## src/rtl/sw_pkg.sv

```systemverilog
// sw_pkg: shared clause type, switch default sizes and a small modulo helper.
package sw_pkg;

   localparam int unsigned CLA_W = 32;
   typedef logic [CLA_W-1:0] cla_t;

   localparam int unsigned SW_DEF_FIFO_DEPTH = 4;
   localparam int unsigned SW_DEF_NUM_ENG    = 4;

   // (base + offset) mod n, valid for base < n and offset <= n.
   function automatic int unsigned rr_index(int unsigned base, int unsigned offset,
                                            int unsigned n);
      int unsigned s;
      s = base + offset;
      return (s >= n) ? s - n : s;
   endfunction

endpackage

```

## src/rtl/sw_fifo.sv

```systemverilog
// sw_fifo: synchronous FIFO of cla_t. Push and pop may coincide when full.
// Head reads as zero while empty so the output is clean out of reset.
module sw_fifo
   import sw_pkg::*;
#(
   parameter int unsigned Depth = SW_DEF_FIFO_DEPTH
) (
   input  logic                   clk_i,
   input  logic                   rst_ni,
   input  logic                   push_i,
   input  logic                   pop_i,
   input  cla_t                   din_i,
   output cla_t                   dout_o,
   output logic                   empty_o,
   output logic                   full_o,
   output logic [$clog2(Depth):0] count_o
);

   localparam int unsigned PtrW = $clog2(Depth);

   cla_t            mem_q [Depth];
   logic [PtrW-1:0] wr_ptr_q, rd_ptr_q;
   logic [PtrW:0]   count_q, count_d;
   logic            push_en, pop_en;

   assign empty_o = (count_q == '0);
   assign full_o  = (count_q == (PtrW + 1)'(Depth));
   assign count_o = count_q;
   assign dout_o  = empty_o ? '0 : mem_q[rd_ptr_q];

   // A full FIFO accepts a push only alongside a pop; an empty one never pops.
   assign pop_en  = pop_i & ~empty_o;
   assign push_en = push_i & (~full_o | pop_en);

   // Occupancy next-state.
   always_comb begin
      count_d = count_q;
      unique case ({push_en, pop_en})
         2'b10:   count_d = count_q + (PtrW + 1)'(1);
         2'b01:   count_d = count_q - (PtrW + 1)'(1);
         default: ;
      endcase
   end

   // Pointers and occupancy; pointers wrap naturally since Depth is a power of 2.
   always_ff @(posedge clk_i or negedge rst_ni) begin
      if (!rst_ni) begin
         wr_ptr_q <= '0;
         rd_ptr_q <= '0;
         count_q  <= '0;
      end else begin
         if (push_en) wr_ptr_q <= wr_ptr_q + PtrW'(1);
         if (pop_en)  rd_ptr_q <= rd_ptr_q + PtrW'(1);
         count_q <= count_d;
      end
   end

   // Storage is not reset; contents are ignored while count is zero.
   always_ff @(posedge clk_i) begin
      if (push_en) mem_q[wr_ptr_q] <= din_i;
   end

endmodule

```

## src/rtl/sw_rr_fifo.sv

```systemverilog
// sw_rr_fifo: clause switch from carb and NUM_ENG engines into a buffered clq output.
// At most one clause is accepted per cycle: carb first, engines round-robin after it.
// Optional macro SW_STARVE_GUARD_EN adds per-engine starvation counters that let an
// engine stalled for STARVE_MAX consecutive cycles beat carb.
module sw_rr_fifo
   import sw_pkg::*;
#(
   parameter int unsigned NUM_ENG    = SW_DEF_NUM_ENG,
   parameter int unsigned FIFO_DEPTH = SW_DEF_FIFO_DEPTH,
   parameter int unsigned STARVE_MAX = 8
) (
   input  logic                        clock,
   input  logic                        reset_n,
   input  cla_t                        carb2sw,
   input  logic                        carb2sw_valid,
   output logic                        sw2carb_stall,
   input  cla_t                        eng2sw [NUM_ENG],
   input  logic [NUM_ENG-1:0]          eng2sw_valid,
   output logic [NUM_ENG-1:0]          sw2eng_stall,
   output cla_t                        sw2clq,
   output logic                        sw2clq_valid,
   input  logic                        clq2sw_ready,
   output logic [$clog2(FIFO_DEPTH):0] sw_count
);

   localparam int unsigned RrW = (NUM_ENG > 1) ? $clog2(NUM_ENG) : 1;

   if (NUM_ENG < 1 || FIFO_DEPTH < 2 || (FIFO_DEPTH & (FIFO_DEPTH - 1)) != 0 ||
       STARVE_MAX < 1) begin : g_bad_params
      $error("sw_rr_fifo: illegal parameter set");
   end

   logic [RrW-1:0]     rr_ptr_q, rr_ptr_d;
   logic [NUM_ENG-1:0] eng_rot, eng_gnt;
   logic               scan_found, starve_hit;
   int unsigned        scan_sel, starve_sel, win_sel;
   logic               carb_gnt, eng_win, push, pop, space, empty, full;
   cla_t               push_data;

   assign sw2clq_valid = ~empty;
   assign pop          = sw2clq_valid & clq2sw_ready;
   assign space        = ~full | pop;
   assign push         = carb_gnt | eng_win;

   // Round-robin scan: rotate valids so bit k is engine (rr_ptr + k) mod NUM_ENG.
   always_comb begin
      eng_rot    = NUM_ENG'({eng2sw_valid, eng2sw_valid} >> rr_ptr_q);
      scan_found = 1'b0;
      scan_sel   = 0;
      for (int k = NUM_ENG - 1; k >= 0; k--) begin
         if (eng_rot[k]) begin
            scan_found = 1'b1;
            scan_sel   = rr_index(32'(rr_ptr_q), k, NUM_ENG);
         end
      end
   end

`ifdef SW_STARVE_GUARD_EN
   localparam int unsigned StW = $clog2(STARVE_MAX + 1);

   logic [StW-1:0] starve_q [NUM_ENG];
   logic [StW-1:0] starve_d [NUM_ENG];

   // Lowest-index valid engine whose counter has saturated.
   always_comb begin
      starve_hit = 1'b0;
      starve_sel = 0;
      for (int i = NUM_ENG - 1; i >= 0; i--) begin
         if (eng2sw_valid[i] && starve_q[i] == StW'(STARVE_MAX)) begin
            starve_hit = 1'b1;
            starve_sel = i;
         end
      end
   end

   // Count consecutive stalled-while-valid cycles, saturating; clear otherwise.
   always_comb begin
      for (int i = 0; i < NUM_ENG; i++) begin
         starve_d[i] = '0;
         if (sw2eng_stall[i]) begin
            starve_d[i] = (starve_q[i] == StW'(STARVE_MAX)) ? starve_q[i]
                                                             : starve_q[i] + StW'(1);
         end
      end
   end

   // Starvation counter state.
   always_ff @(posedge clock or negedge reset_n) begin
      if (!reset_n) begin
         for (int i = 0; i < NUM_ENG; i++) starve_q[i] <= '0;
      end else begin
         for (int i = 0; i < NUM_ENG; i++) starve_q[i] <= starve_d[i];
      end
   end
`else
   assign starve_hit = 1'b0;
   assign starve_sel = 0;
`endif

   // Single-winner grant, only when the FIFO can take a clause this cycle.
   always_comb begin
      carb_gnt = 1'b0;
      eng_win  = 1'b0;
      win_sel  = starve_hit ? starve_sel : scan_sel;
      if (space) begin
         if (starve_hit)         eng_win  = 1'b1;
         else if (carb2sw_valid) carb_gnt = 1'b1;
         else if (scan_found)    eng_win  = 1'b1;
      end
      for (int i = 0; i < NUM_ENG; i++) eng_gnt[i] = eng_win && (win_sel == i);
      rr_ptr_d = eng_win ? RrW'(rr_index(win_sel, 1, NUM_ENG)) : rr_ptr_q;
   end

   assign sw2carb_stall = carb2sw_valid & ~carb_gnt;
   assign sw2eng_stall  = eng2sw_valid & ~eng_gnt;

   // Select the winning clause for the FIFO write port.
   always_comb begin
      push_data = carb2sw;
      for (int i = 0; i < NUM_ENG; i++) begin
         if (eng_gnt[i]) push_data = eng2sw[i];
      end
   end

   // Round-robin pointer; moves only on engine grants.
   always_ff @(posedge clock or negedge reset_n) begin
      if (!reset_n) rr_ptr_q <= '0;
      else          rr_ptr_q <= rr_ptr_d;
   end

   sw_fifo #(
      .Depth (FIFO_DEPTH)
   ) u_fifo (
      .clk_i   (clock),
      .rst_ni  (reset_n),
      .push_i  (push),
      .pop_i   (pop),
      .din_i   (push_data),
      .dout_o  (sw2clq),
      .empty_o (empty),
      .full_o  (full),
      .count_o (sw_count)
   );

endmodule
```

## config.mk

```make
export PLATFORM = ihp-sg13g2
export DESIGN_NAME = sw_rr_fifo
export DESIGN_NICKNAME = d
export VERILOG_FILES = /design/src/rtl/sw_pkg.sv /design/src/rtl/sw_fifo.sv /design/src/rtl/sw_rr_fifo.sv
export SDC_FILE = /design/constraint.sdc
export NUM_CORES = 1
export LEC_CHECK = 0
export ABC_AREA = 1
export BUFFER_PORTS_ARGS = -buffer_cell sg13g2_buf_2
export CORE_MARGIN = 20
export CORE_UTILIZATION = 35
export DETAILED_ROUTE_END_ITERATION = 16
export PLACE_DENSITY_LB_ADDON = 0.3
export SLEW_MARGIN = 20
export SYNTH_ARGS = -nofsm -noshare
export SYNTH_HDL_FRONTEND = slang
export SYNTH_SLANG_ARGS = --single-unit
```

## constraint.sdc

```tcl
create_clock -name clock -period 2.2 [get_ports clock]
set_input_delay 0.11 -clock clock [delete_from_list [all_inputs] [get_ports clock]]
set_output_delay 0.11 -clock clock [all_outputs]
set_load 0.01 [all_outputs]
```

==> summary.log, run 1 <==
qor: final_layout.final_nets 1923
qor: sta.layout_worst_path_cycle_share 90.8%
qor: synthesis.ys_warnings 1
qor: synthesis.synth.ff_latch_count 137
qor: die.chipWidth 261 um
qor: drt.ant_nets 0
qor: sta.rsz0062_at_grt no
qor: grt.maximum_number_of_pins_on_one_net_before_global_route_repair 17
qor: die.nWellTaps 0
qor: sta.worst_clock_skew 6.92 ps
qor: clocking.cts.htree.levels 5
qor: die.core.rowCount 57
qor: drt.first_iter_violations 357
qor: synthesis.synth_sequential_area_ratio 39.3%
qor: clocking.clkTransAtPathRegs 20 ps
qor: die.die_y 261 um
qor: sta.report.final.slew_viol_count 0
qor: clocking.max-clock-path-buffers 3
qor: drt.totalWireLength 42800 um
qor: status.outcome finished, violations left
qor: final_layout.share_of_cells_above_drive_strength_1 31.6%
qor: drt.drt-pass1-iter-count 4
qor: drt.drt-wirelength-per-cell 24.3 um
qor: worst_setup_path.cp_arrival 1890 ps
qor: synthesis.post_synthesis_instance_total 1317
qor: status.violations max-fanout violations
qor: clocking.numClockSinks 137
qor: grt.global_route_wire_length_before_repair 65000 um
qor: sta.timing_worst_slew_pin_value 394 ps
qor: clocking.postCtsSetupBuffers 0
qor: clocking.cts_made_buffers 49
qor: die.initial_core_util 35.9%
qor: sta.fmax 500 MHz
qor: synthesis.avgSynthCellArea 13.0 um2
qor: drt.avgViaCountPerCell 5.13
qor: placement.globalplace.congestion 0.578
qor: clocking.clock_latency 370 ps
qor: final_layout.area_growth 26.3%
qor: synthesis.syn_area 17100 um2
qor: drt.drcViolationCount 0
qor: die.io_pins 209
qor: placement.placement.cell_area 20000 um2
qor: final_layout.diodes 0
qor: grt.gr-total-overflow 0
qor: drt.num_vias 9039
qor: synthesis.synthDistinctLibCells 29
qor: worst_setup_path.critical_path.startpoint_type flop
qor: min_path.holdCritPathClass input pin to flop
qor: synthesis.synth.largest_area_cell sg13g2_dfrbpq_1
qor: sta.timing.final.setup_violations 0
qor: worst_setup_path.worst-path-max-fanout 8
qor: grt.antenna_found_initial 0
qor: worst_setup_path.crit_required 2090 ps
qor: die.core_area 47600 um2
qor: grt.grt_usage 8.22%
qor: final_layout.final_design_area_no_fill 21600 um2
qor: die.die_area 68100 um2
qor: clocking.cts_tree built
qor: worst_setup_path.crit_type flop to primary output
qor: sta.period_needed 2000 ps
qor: synthesis.post-synth-top-area-fraction 39.3%
qor: worst_setup_path.crit_path_end_kind primary output
qor: run.drv.max_cap_violation_count 0
qor: sta.tns 0 ps
qor: placement.buffer_ports.inserted 208
qor: grt.grt_pass1_vias 9425
qor: clocking.cts_root_buf sg13g2_buf_8
qor: sta.timing_hold_violations_final 0
qor: sta.tightest_slew_margin_relative_to_the_limit 84.3%
qor: final_layout.post-route-util 45.4%
qor: placement.post-dp-hpwl 34900 um
qor: synthesis.synth_top_cells_by_area sg13g2_dfrbpq_1, sg13g2_nand2_1, sg13g2_nand2_2
qor: sta.drv_fanout 1
-- layer usage --
layer   wire [um]  vias to the layer above  GRT usage, %
Metal5          0                        -             0
Metal4        894                        0        0.0569
Metal3      19200                      165          13.4
Metal2      22600                     3958          20.2
Metal1          -                     4916             -
-- critical path: stages, from the launching register on --
cell and delay (ps):
sg13g2_dfrbpq_2 270, sg13g2_nand2_1 100, sg13g2_nand2_2 60, sg13g2_nor2_1 40, sg13g2_and2_2 100, sg13g2_nor3_2 110, sg13g2_buf_1 150, sg13g2_nand2_2 80
sg13g2_nor2_2 160, sg13g2_buf_2 180, sg13g2_buf_1 140, sg13g2_nor2b_1 50, sg13g2_buf_2 80
-- cell usage after synthesis, drive strengths merged --
cell      n
dfrbpq  137
xnor2     7
o21ai    34
nand3b    2
nand3   100
tiehi     1
and2      2
nor3      5
a21oi   131
buf      87
nor2b     7
inv     148
nand2   572
nor2     17
nand2b   65
a22oi     2
-- registers in the layout, indices dropped and copies added (netlist names) --
| register | cells |
|---|---|
| u_fifo.wr_ptr_q | 2 |
| u_fifo.mem_q | 128 |
| u_fifo.count_o | 3 |
| rr_ptr_q | 2 |
| u_fifo.rd_ptr_q | 2 |
-- metrics by stage --
stage	setup slack, ps	hold WS (ps)	std cells
global placement	253	274	1703
detailed placement	206	275	1703
finish	202	18.4	1762
CTS	19.7	20.1	1762
global route	45.1	26.7	1762
floorplan	647	207	1444
-- final cells by class --
cell class              instances  area [um2]
flip-flops and latches        137        6710
inverters                     148         826
clock buffers                  49        1500
repair buffers                347        3020
multi-input cells             944        8550
fillers                      3053       26000
clock inverters                 9        49.0
tie cells                     128         929
-- layout by cell type (no fill, tap or decap), types with 2 or more instances in the layout --
master	count
sg13g2_nor2_2	3
sg13g2_buf_8	36
sg13g2_tiehi	128
sg13g2_a21oi_2	28
sg13g2_nand2b_1	65
sg13g2_buf_1	105
sg13g2_nand3_1	100
sg13g2_a22oi_1	2
sg13g2_xnor2_1	7
sg13g2_nor3_1	4
sg13g2_buf_4	2
sg13g2_buf_16	16
sg13g2_nor2b_1	6
sg13g2_nand2_2	228
sg13g2_inv_1	154
sg13g2_nand3b_1	2
sg13g2_buf_2	236
sg13g2_a21oi_1	103
sg13g2_dfrbpq_1	136
sg13g2_nand2_1	344
sg13g2_o21ai_1	34
sg13g2_nor2_1	14
-- worst paths after layout --
path | startpoint | to | slack, ps | cells after the start
max | rr_ptr_q[0] | sw2eng_stall[3] | 200 | 12
min | clq2sw_ready | u_fifo.rd_ptr_q[0] | 20 | 3
max reg2reg | rr_ptr_q[0] | u_fifo.mem_q[1][25] | 300 | 16
min reg2reg | u_fifo.mem_q[2][20] | u_fifo.mem_q[2][20] | 290 | 2
max in group asynchronous | reset_n | u_fifo.rd_ptr_q[1] | 1600 | 3
min in group asynchronous | reset_n | u_fifo.count_o[2] | 280 | 2
-- repair_timing --
| item | 4_1_cts | 5_1_grt |
|---|---|---|
| setup endpoints to repair | 0 | 8 |
| hold buffers | 1 | 0 |
| resized for setup | 0 | 2 |
| hold endpoints to repair | 1 | 0 |
-- logic make-up after synthesis --
kind of cell    after synthesis  synth area share [%]
compound gates              167                  9.78
xor+xnor                      7                 0.594
buf+inv                     235                  10.7
flops                       137                  39.3
other cells                   1                0.0425
simple gates                770                  39.6
Power of run 1 is left out: the tool's default activity adds up to more than one toggle a clock period on the data nets, which glitch-free logic cannot reach.
==> run 2, diff against run 1 <==
- CORE_UTILIZATION: 35 -> 33
- clock period: 2.2 -> 1.7 ns (I/O delays scaled with it)
==> run 2 against run 1 <==
The flow finishes with violations (max-fanout violations, negative setup slack). Core utilization increased by 1.5 points. First-iteration DRC count increased by 10%. Die area increased by 5.1%. Setup slack got worse by 290 ps. Clock-buffer cell count unchanged. Wire length increased by 8.0%. Worst hold slack got worse by 6.9 ps. Global-route usage increased by 0.14 points. Clock skew increased by 0.94 ps.
==> summary.log, run 2 (synthesis results as in run 1) <==
qor: status.outcome finished, violations left
qor: status.violations max-fanout violations, negative setup slack
qor: grt.gr-total-overflow 0
qor: final_layout.fin_cells 1822
qor: clocking.clock_latency 370 ps
qor: sta.fmax 558 MHz
qor: sta.drv_fanout 1
qor: final_layout.area_growth 38.9%
qor: clocking.cts_made_buffers 49
qor: clocking.numClockSinks 137
qor: final_layout.share_of_cells_above_drive_strength_1 40.3%
qor: clocking.max-clock-path-buffers 3
qor: drt.drcViolationCount 0
qor: drt.totalWireLength 46200 um
qor: placement.dp_slack -481 ps
qor: final_layout.largest_reg_flops 128
qor: placement.buffer_ports.inserted 208
qor: grt.antenna_found_initial 0
qor: sta.period_needed 1790 ps
qor: worst_setup_path.crit_path_end_kind primary output
qor: sta.timing_hold_violations_final 0
qor: die.io_pins 209
qor: worst_setup_path.slowest_stage sg13g2_dfrbpq_2
qor: drt.first_iter_violations 394
qor: grt.global_route_wire_length_before_repair 68500 um
qor: die.core_area 50600 um2
qor: final_layout.diodes 0
qor: placement.placement.cell_area 20800 um2
qor: min_path.holdCritPathClass input pin to flop
qor: clocking.cts_root_buf sg13g2_buf_8
qor: drt.drt-pass1-iter-count 4
qor: worst_setup_path.crit_required 1620 ps
qor: clocking.clkTransAtPathRegs 30 ps
qor: drt.avgViaCountPerCell 5.16
qor: sta.timing.final.setup_violations 129
qor: die.initial_core_util 33.8%
qor: worst_setup_path.slowest_stage_delay_on_critical_path 180 ps
qor: sta.timing_worst_slew_pin_value 266 ps
qor: worst_setup_path.cp_arrival 1710 ps
qor: clocking.cts.htree.levels 5
qor: grt.maximum_number_of_pins_on_one_net_before_global_route_repair 17
qor: sta.worst_clock_skew 7.86 ps
qor: final_layout.most_frequent_standard_cell_in_the_layout_excluding_fill_and_tap_cells sg13g2_nand2_2
qor: run.drv.max_cap_violation_count 0
qor: sta.setup_slack_of_the_critical_path_after_layout -92.2 ps
qor: die.core.rowCount 59
qor: worst_setup_path.crit_type flop to primary output
qor: final_layout.layout_common_cells sg13g2_nand2_2, sg13g2_nand2_1, sg13g2_buf_2, sg13g2_inv_1, sg13g2_dfrbpq_1
qor: grt.grt_pass1_vias 9647
qor: drt.ant_nets 0
qor: worst_setup_path.cp_top_family buffers and inverters
qor: placement.globalplace.congestion 0.600
qor: final_layout.final_design_area_no_fill 23700 um2
qor: worst_setup_path.critical_path.startpoint_type flop
qor: clocking.cts_tree built
qor: drt.num_vias 9397
qor: die.die_area 71600 um2
qor: placement.dp.cells 1736
qor: sta.layout_worst_path_cycle_share 105%
qor: worst_setup_path.worstPathCellList buf_8 > inv_8 > nand2_2 > nand2_2 > buf_1 > nor2_1 > and2_2 > nor3_2 > nor2b_2 > buf_8 > inv_4 > nor2_2 > buf_2 > buf_8 > nor2b_1 > buf_2
qor: worst_setup_path.timing.critical_path.buf_inv 8
qor: sta.report.final.slew_viol_count 0
qor: die.die_y 268 um
qor: grt.grt_usage 8.36%
qor: worst_setup_path.worst-path-max-fanout 7
qor: sta.rsz0062_at_grt yes
qor: drt.drt-wirelength-per-cell 25.3 um
qor: worst_setup_path.critical-path-top-cell-by-count sg13g2_buf_8
qor: die.nWellTaps 0
qor: final_layout.regMostFlops u_fifo.mem_q
qor: final_layout.final_nets 1983
qor: placement.post-dp-hpwl 36900 um
qor: die.chipWidth 268 um
qor: sta.tightest_slew_margin_relative_to_the_limit 89.4%
==> run 2: cell count changes in the layout (fill, tap and decap cells not counted), moves of 12 or more <==
cell | previous run | this run
sg13g2_buf_1 | 105 | 83
sg13g2_nand2_2 | 228 | 302
sg13g2_a21oi_1 | 103 | 87
sg13g2_buf_4 | 2 | 15
sg13g2_buf_2 | 236 | 248
sg13g2_nand2_1 | 344 | 270
sg13g2_buf_16 | 16 | 29
sg13g2_a21oi_2 | 28 | 44
sg13g2_buf_8 | 36 | 80
==> run 2: metal layers <==
metal | vias up | part of all wire (%) | wire length (um) | track usage [%]
Metal3 | 156 | 43 | 19700 | 13.0
Metal2 | 4194 | 55 | 25400 | 21.2
Metal4 | 0 | 2.3 | 1040 | 0.114
Metal5 | - | 0 | 0 | 0
Metal1 | 5047 | - | - | -
==> run 2: what timing repair did <==
item,CTS,global route
setup endpoints to repair,151,144
resized for setup,74,99
hold buffers,1,0
pin swaps,33,43
hold endpoints to repair,4,0
setup buffers,24,5
==> run 2: worst min-delay path, stage by stage <==
cell and delay [ps]:
sg13g2_buf_2 60, sg13g2_nand2_1 110, sg13g2_xnor2_1 80
==> run 2: cell type report <==
class | instances | area, um2
Clock buffer | 49 | 1500
Clock inverter | 9 | 49.0
Fill cell | 3123 | 26900
Inverter | 148 | 833
Multi-Input combinational cell | 944 | 8920
Sequential cell | 137 | 6720
Tie cell | 128 | 929
Timing Repair Buffer | 407 | 4780
==> run 2: stage by stage <==
step	util, %	setup TNS, ps	hold slack (ps)
CTS	45.8	-6220	6.68
global placement	41.1	-4850	280
finish	46.9	-6060	11.5
floorplan	-	0	182
global route	46.9	-23870	8.22
detailed placement	41.2	-36890	282
==> run 2: worst paths after layout <==
path                                startpoint             endpoint  cells after the start  slack, ps
max                                rr_ptr_q[0]      sw2eng_stall[2]                     16        -90
min                               clq2sw_ready   u_fifo.rd_ptr_q[0]                      3         10
max reg2reg                        rr_ptr_q[0]  u_fifo.mem_q[1][28]                     19        -90
min reg2reg                u_fifo.mem_q[0][19]  u_fifo.mem_q[0][19]                      2        290
max in group asynchronous              reset_n   u_fifo.rd_ptr_q[1]                      3       1160
min in group asynchronous              reset_n          rr_ptr_q[0]                      2        310
Power of run 2 is left out for the same reason.
==> run 3, diff against run 2 <==
- HOLD_SLACK_MARGIN: unset -> 0.15
==> run 3 against run 2 <==
The flow still finishes with violations (max-fanout violations, negative setup slack). Die area stayed put. Non-clock buffer count is 87 higher. Via count is 5.3% higher. Clock skew is 1.3 ps higher. Worst hold slack better by 150 ps. Highest routed layer unchanged.
==> summary.log, run 3 (synthesis results as in run 1) <==
qor: sta.timing_hold_violations_final 0
qor: clocking.numClockSinks 137
qor: worst_setup_path.slowest_stage_delay_on_critical_path 190 ps
qor: min_path.holdCritPathClass input pin to flop
qor: sta.setup_slack_of_the_critical_path_after_layout -144 ps
qor: final_layout.regMostFlops u_fifo.mem_q
qor: sta.layout_worst_path_cycle_share 108%
qor: worst_setup_path.timing.critical_path.buf_inv 7
qor: final_layout.share_of_cells_above_drive_strength_1 37.8%
qor: worst_setup_path.crit_required 1950 ps
qor: worst_setup_path.worstPathCellList buf_8 > inv_8 > nand2_2 > nand3_1 > a21oi_1 > nand2_1 > a21oi_2 > buf_2 > buf_2 > nand3_1 > buf_8 > buf_1 > buf_8 > nand3_1 > nand2_2 > nand2_2 > nand2_2 > nand2_2 > nand2_1
qor: grt.maximum_number_of_pins_on_one_net_before_global_route_repair 17
qor: die.chipWidth 268 um
qor: sta.timing_worst_slew_pin_value 268 ps
qor: clocking.cts_made_buffers 49
qor: worst_setup_path.critical_path.startpoint_type flop
qor: clocking.max-clock-path-buffers 3
qor: sta.worst_clock_skew 9.15 ps
qor: worst_setup_path.worst-path-max-fanout 7
qor: final_layout.largest_reg_flops 128
qor: clocking.clock_latency 370 ps
qor: drt.num_vias 9898
qor: clocking.cts_root_buf sg13g2_buf_8
qor: clocking.cts_tree built
qor: final_layout.layout_common_cells sg13g2_nand2_2, sg13g2_nand2_1, sg13g2_buf_2, sg13g2_inv_1, sg13g2_dfrbpq_1
qor: die.die_area 71600 um2
qor: clocking.cts.htree.levels 5
qor: final_layout.diodes 0
qor: drt.drt-wirelength-per-cell 25.5 um
qor: die.io_pins 209
qor: placement.placement.cell_area 20800 um2
qor: worst_setup_path.slowest_stage sg13g2_dfrbpq_2
qor: placement.buffer_ports.inserted 208
qor: grt.antenna_found_initial 0
qor: final_layout.final_nets 2070
qor: sta.period_needed 1840 ps
qor: drt.totalWireLength 48700 um
qor: placement.globalplace.congestion 0.600
qor: grt.grt_usage 8.85%
qor: die.die_y 268 um
qor: drt.avgViaCountPerCell 5.18
qor: grt.gr-total-overflow 0
qor: status.violations max-fanout violations, negative setup slack
qor: sta.timing.final.setup_violations 131
qor: die.initial_core_util 33.8%
qor: final_layout.final_design_area_no_fill 25000 um2
qor: sta.rsz0062_at_grt yes
qor: run.drv.max_cap_violation_count 0
qor: sta.report.final.slew_viol_count 0
qor: worst_setup_path.cp_arrival 2090 ps
qor: worst_setup_path.cp_top_family simple AND/OR/NAND/NOR gates
qor: placement.post-dp-hpwl 36900 um
qor: grt.global_route_wire_length_before_repair 72500 um
qor: drt.drcViolationCount 0
qor: drt.drt-pass1-iter-count 4
qor: final_layout.most_frequent_standard_cell_in_the_layout_excluding_fill_and_tap_cells sg13g2_nand2_2
qor: worst_setup_path.crit_type flop to flop
qor: die.nWellTaps 0
qor: drt.ant_nets 0
qor: status.outcome finished, violations left
qor: worst_setup_path.crit_path_end_kind flop
qor: worst_setup_path.critical-path-top-cell-by-count sg13g2_nand2_2
qor: die.core.rowCount 59
qor: final_layout.area_growth 46.5%
qor: drt.first_iter_violations 506
qor: grt.grt_pass1_vias 10101
qor: die.core_area 50600 um2
qor: sta.tightest_slew_margin_relative_to_the_limit 89.3%
qor: sta.fmax 542 MHz
qor: sta.drv_fanout 1
qor: clocking.clkTransAtPathRegs 30 ps
[run 3: changes by cell type in the layout (fill, tap and decap cells not counted), sizes merged]
cell         before  now
dlygate4sd3       1   90
buf             455  453
[run 3: final timing paths]
check                                       to  slack, ps                start  cells past startpoint
max                        u_fifo.mem_q[1][28]       -140          rr_ptr_q[0]                     19
min                         u_fifo.mem_q[2][4]        160           eng2sw[36]                      7
max reg2reg                u_fifo.mem_q[1][28]       -140          rr_ptr_q[0]                     19
min reg2reg                u_fifo.mem_q[1][26]        290  u_fifo.mem_q[1][26]                      2
max in group asynchronous   u_fifo.rd_ptr_q[1]       1160              reset_n                      3
min in group asynchronous          rr_ptr_q[0]        310              reset_n                      2
[run 3: cell type report]
cell class | count | area [um2]
tie | 128 | 929
fill | 2986 | 25600
clock buffer | 49 | 1500
multi-input combinational | 944 | 8890
clock inverter | 9 | 49.0
sequential | 137 | 6720
timing repair buffer | 494 | 6120
inverter | 148 | 827
[run 3: metal layers]
metal	GRT usage (%)	up-vias	wire [um]
Metal1	-	5223	-
Metal2	22.8	4405	26600
Metal3	13.2	270	20000
Metal4	0.444	0	2070
Metal5	0	-	0
[run 3: timing repair]
action,in CTS,in global routing
endpoints found under the setup margin,151,147
hold buffers,90,1
setup buffers,24,3
gates resized for setup,74,82
pin swaps,33,34
endpoints found under the hold margin,142,2
[run 3: metrics by stage]
stage	instances	hold slack (ps)	setup TNS [ps]	setup slack (ps)	util (%)
after floorplan	1444	182	0	147	-
after global placement	1733	280	-4850	-89.0	41.1
after detailed placement	1736	282	-36890	-481	41.2
after CTS	1908	150	-6220	-90.5	48.7
after global routing	1909	174	-28920	-266	49.4
final	1909	161	-10760	-144	49.4
[run 3: worst reg2reg max path, delay by kind of cell, from the launching register on]
family,cells,stage delay [ps]
AOI/OAI and AO/OA,2,210
DFF,1,190
buffers and inverters,7,620
and+or+nand+nor,10,730
Power of run 3 is left out for the same reason.
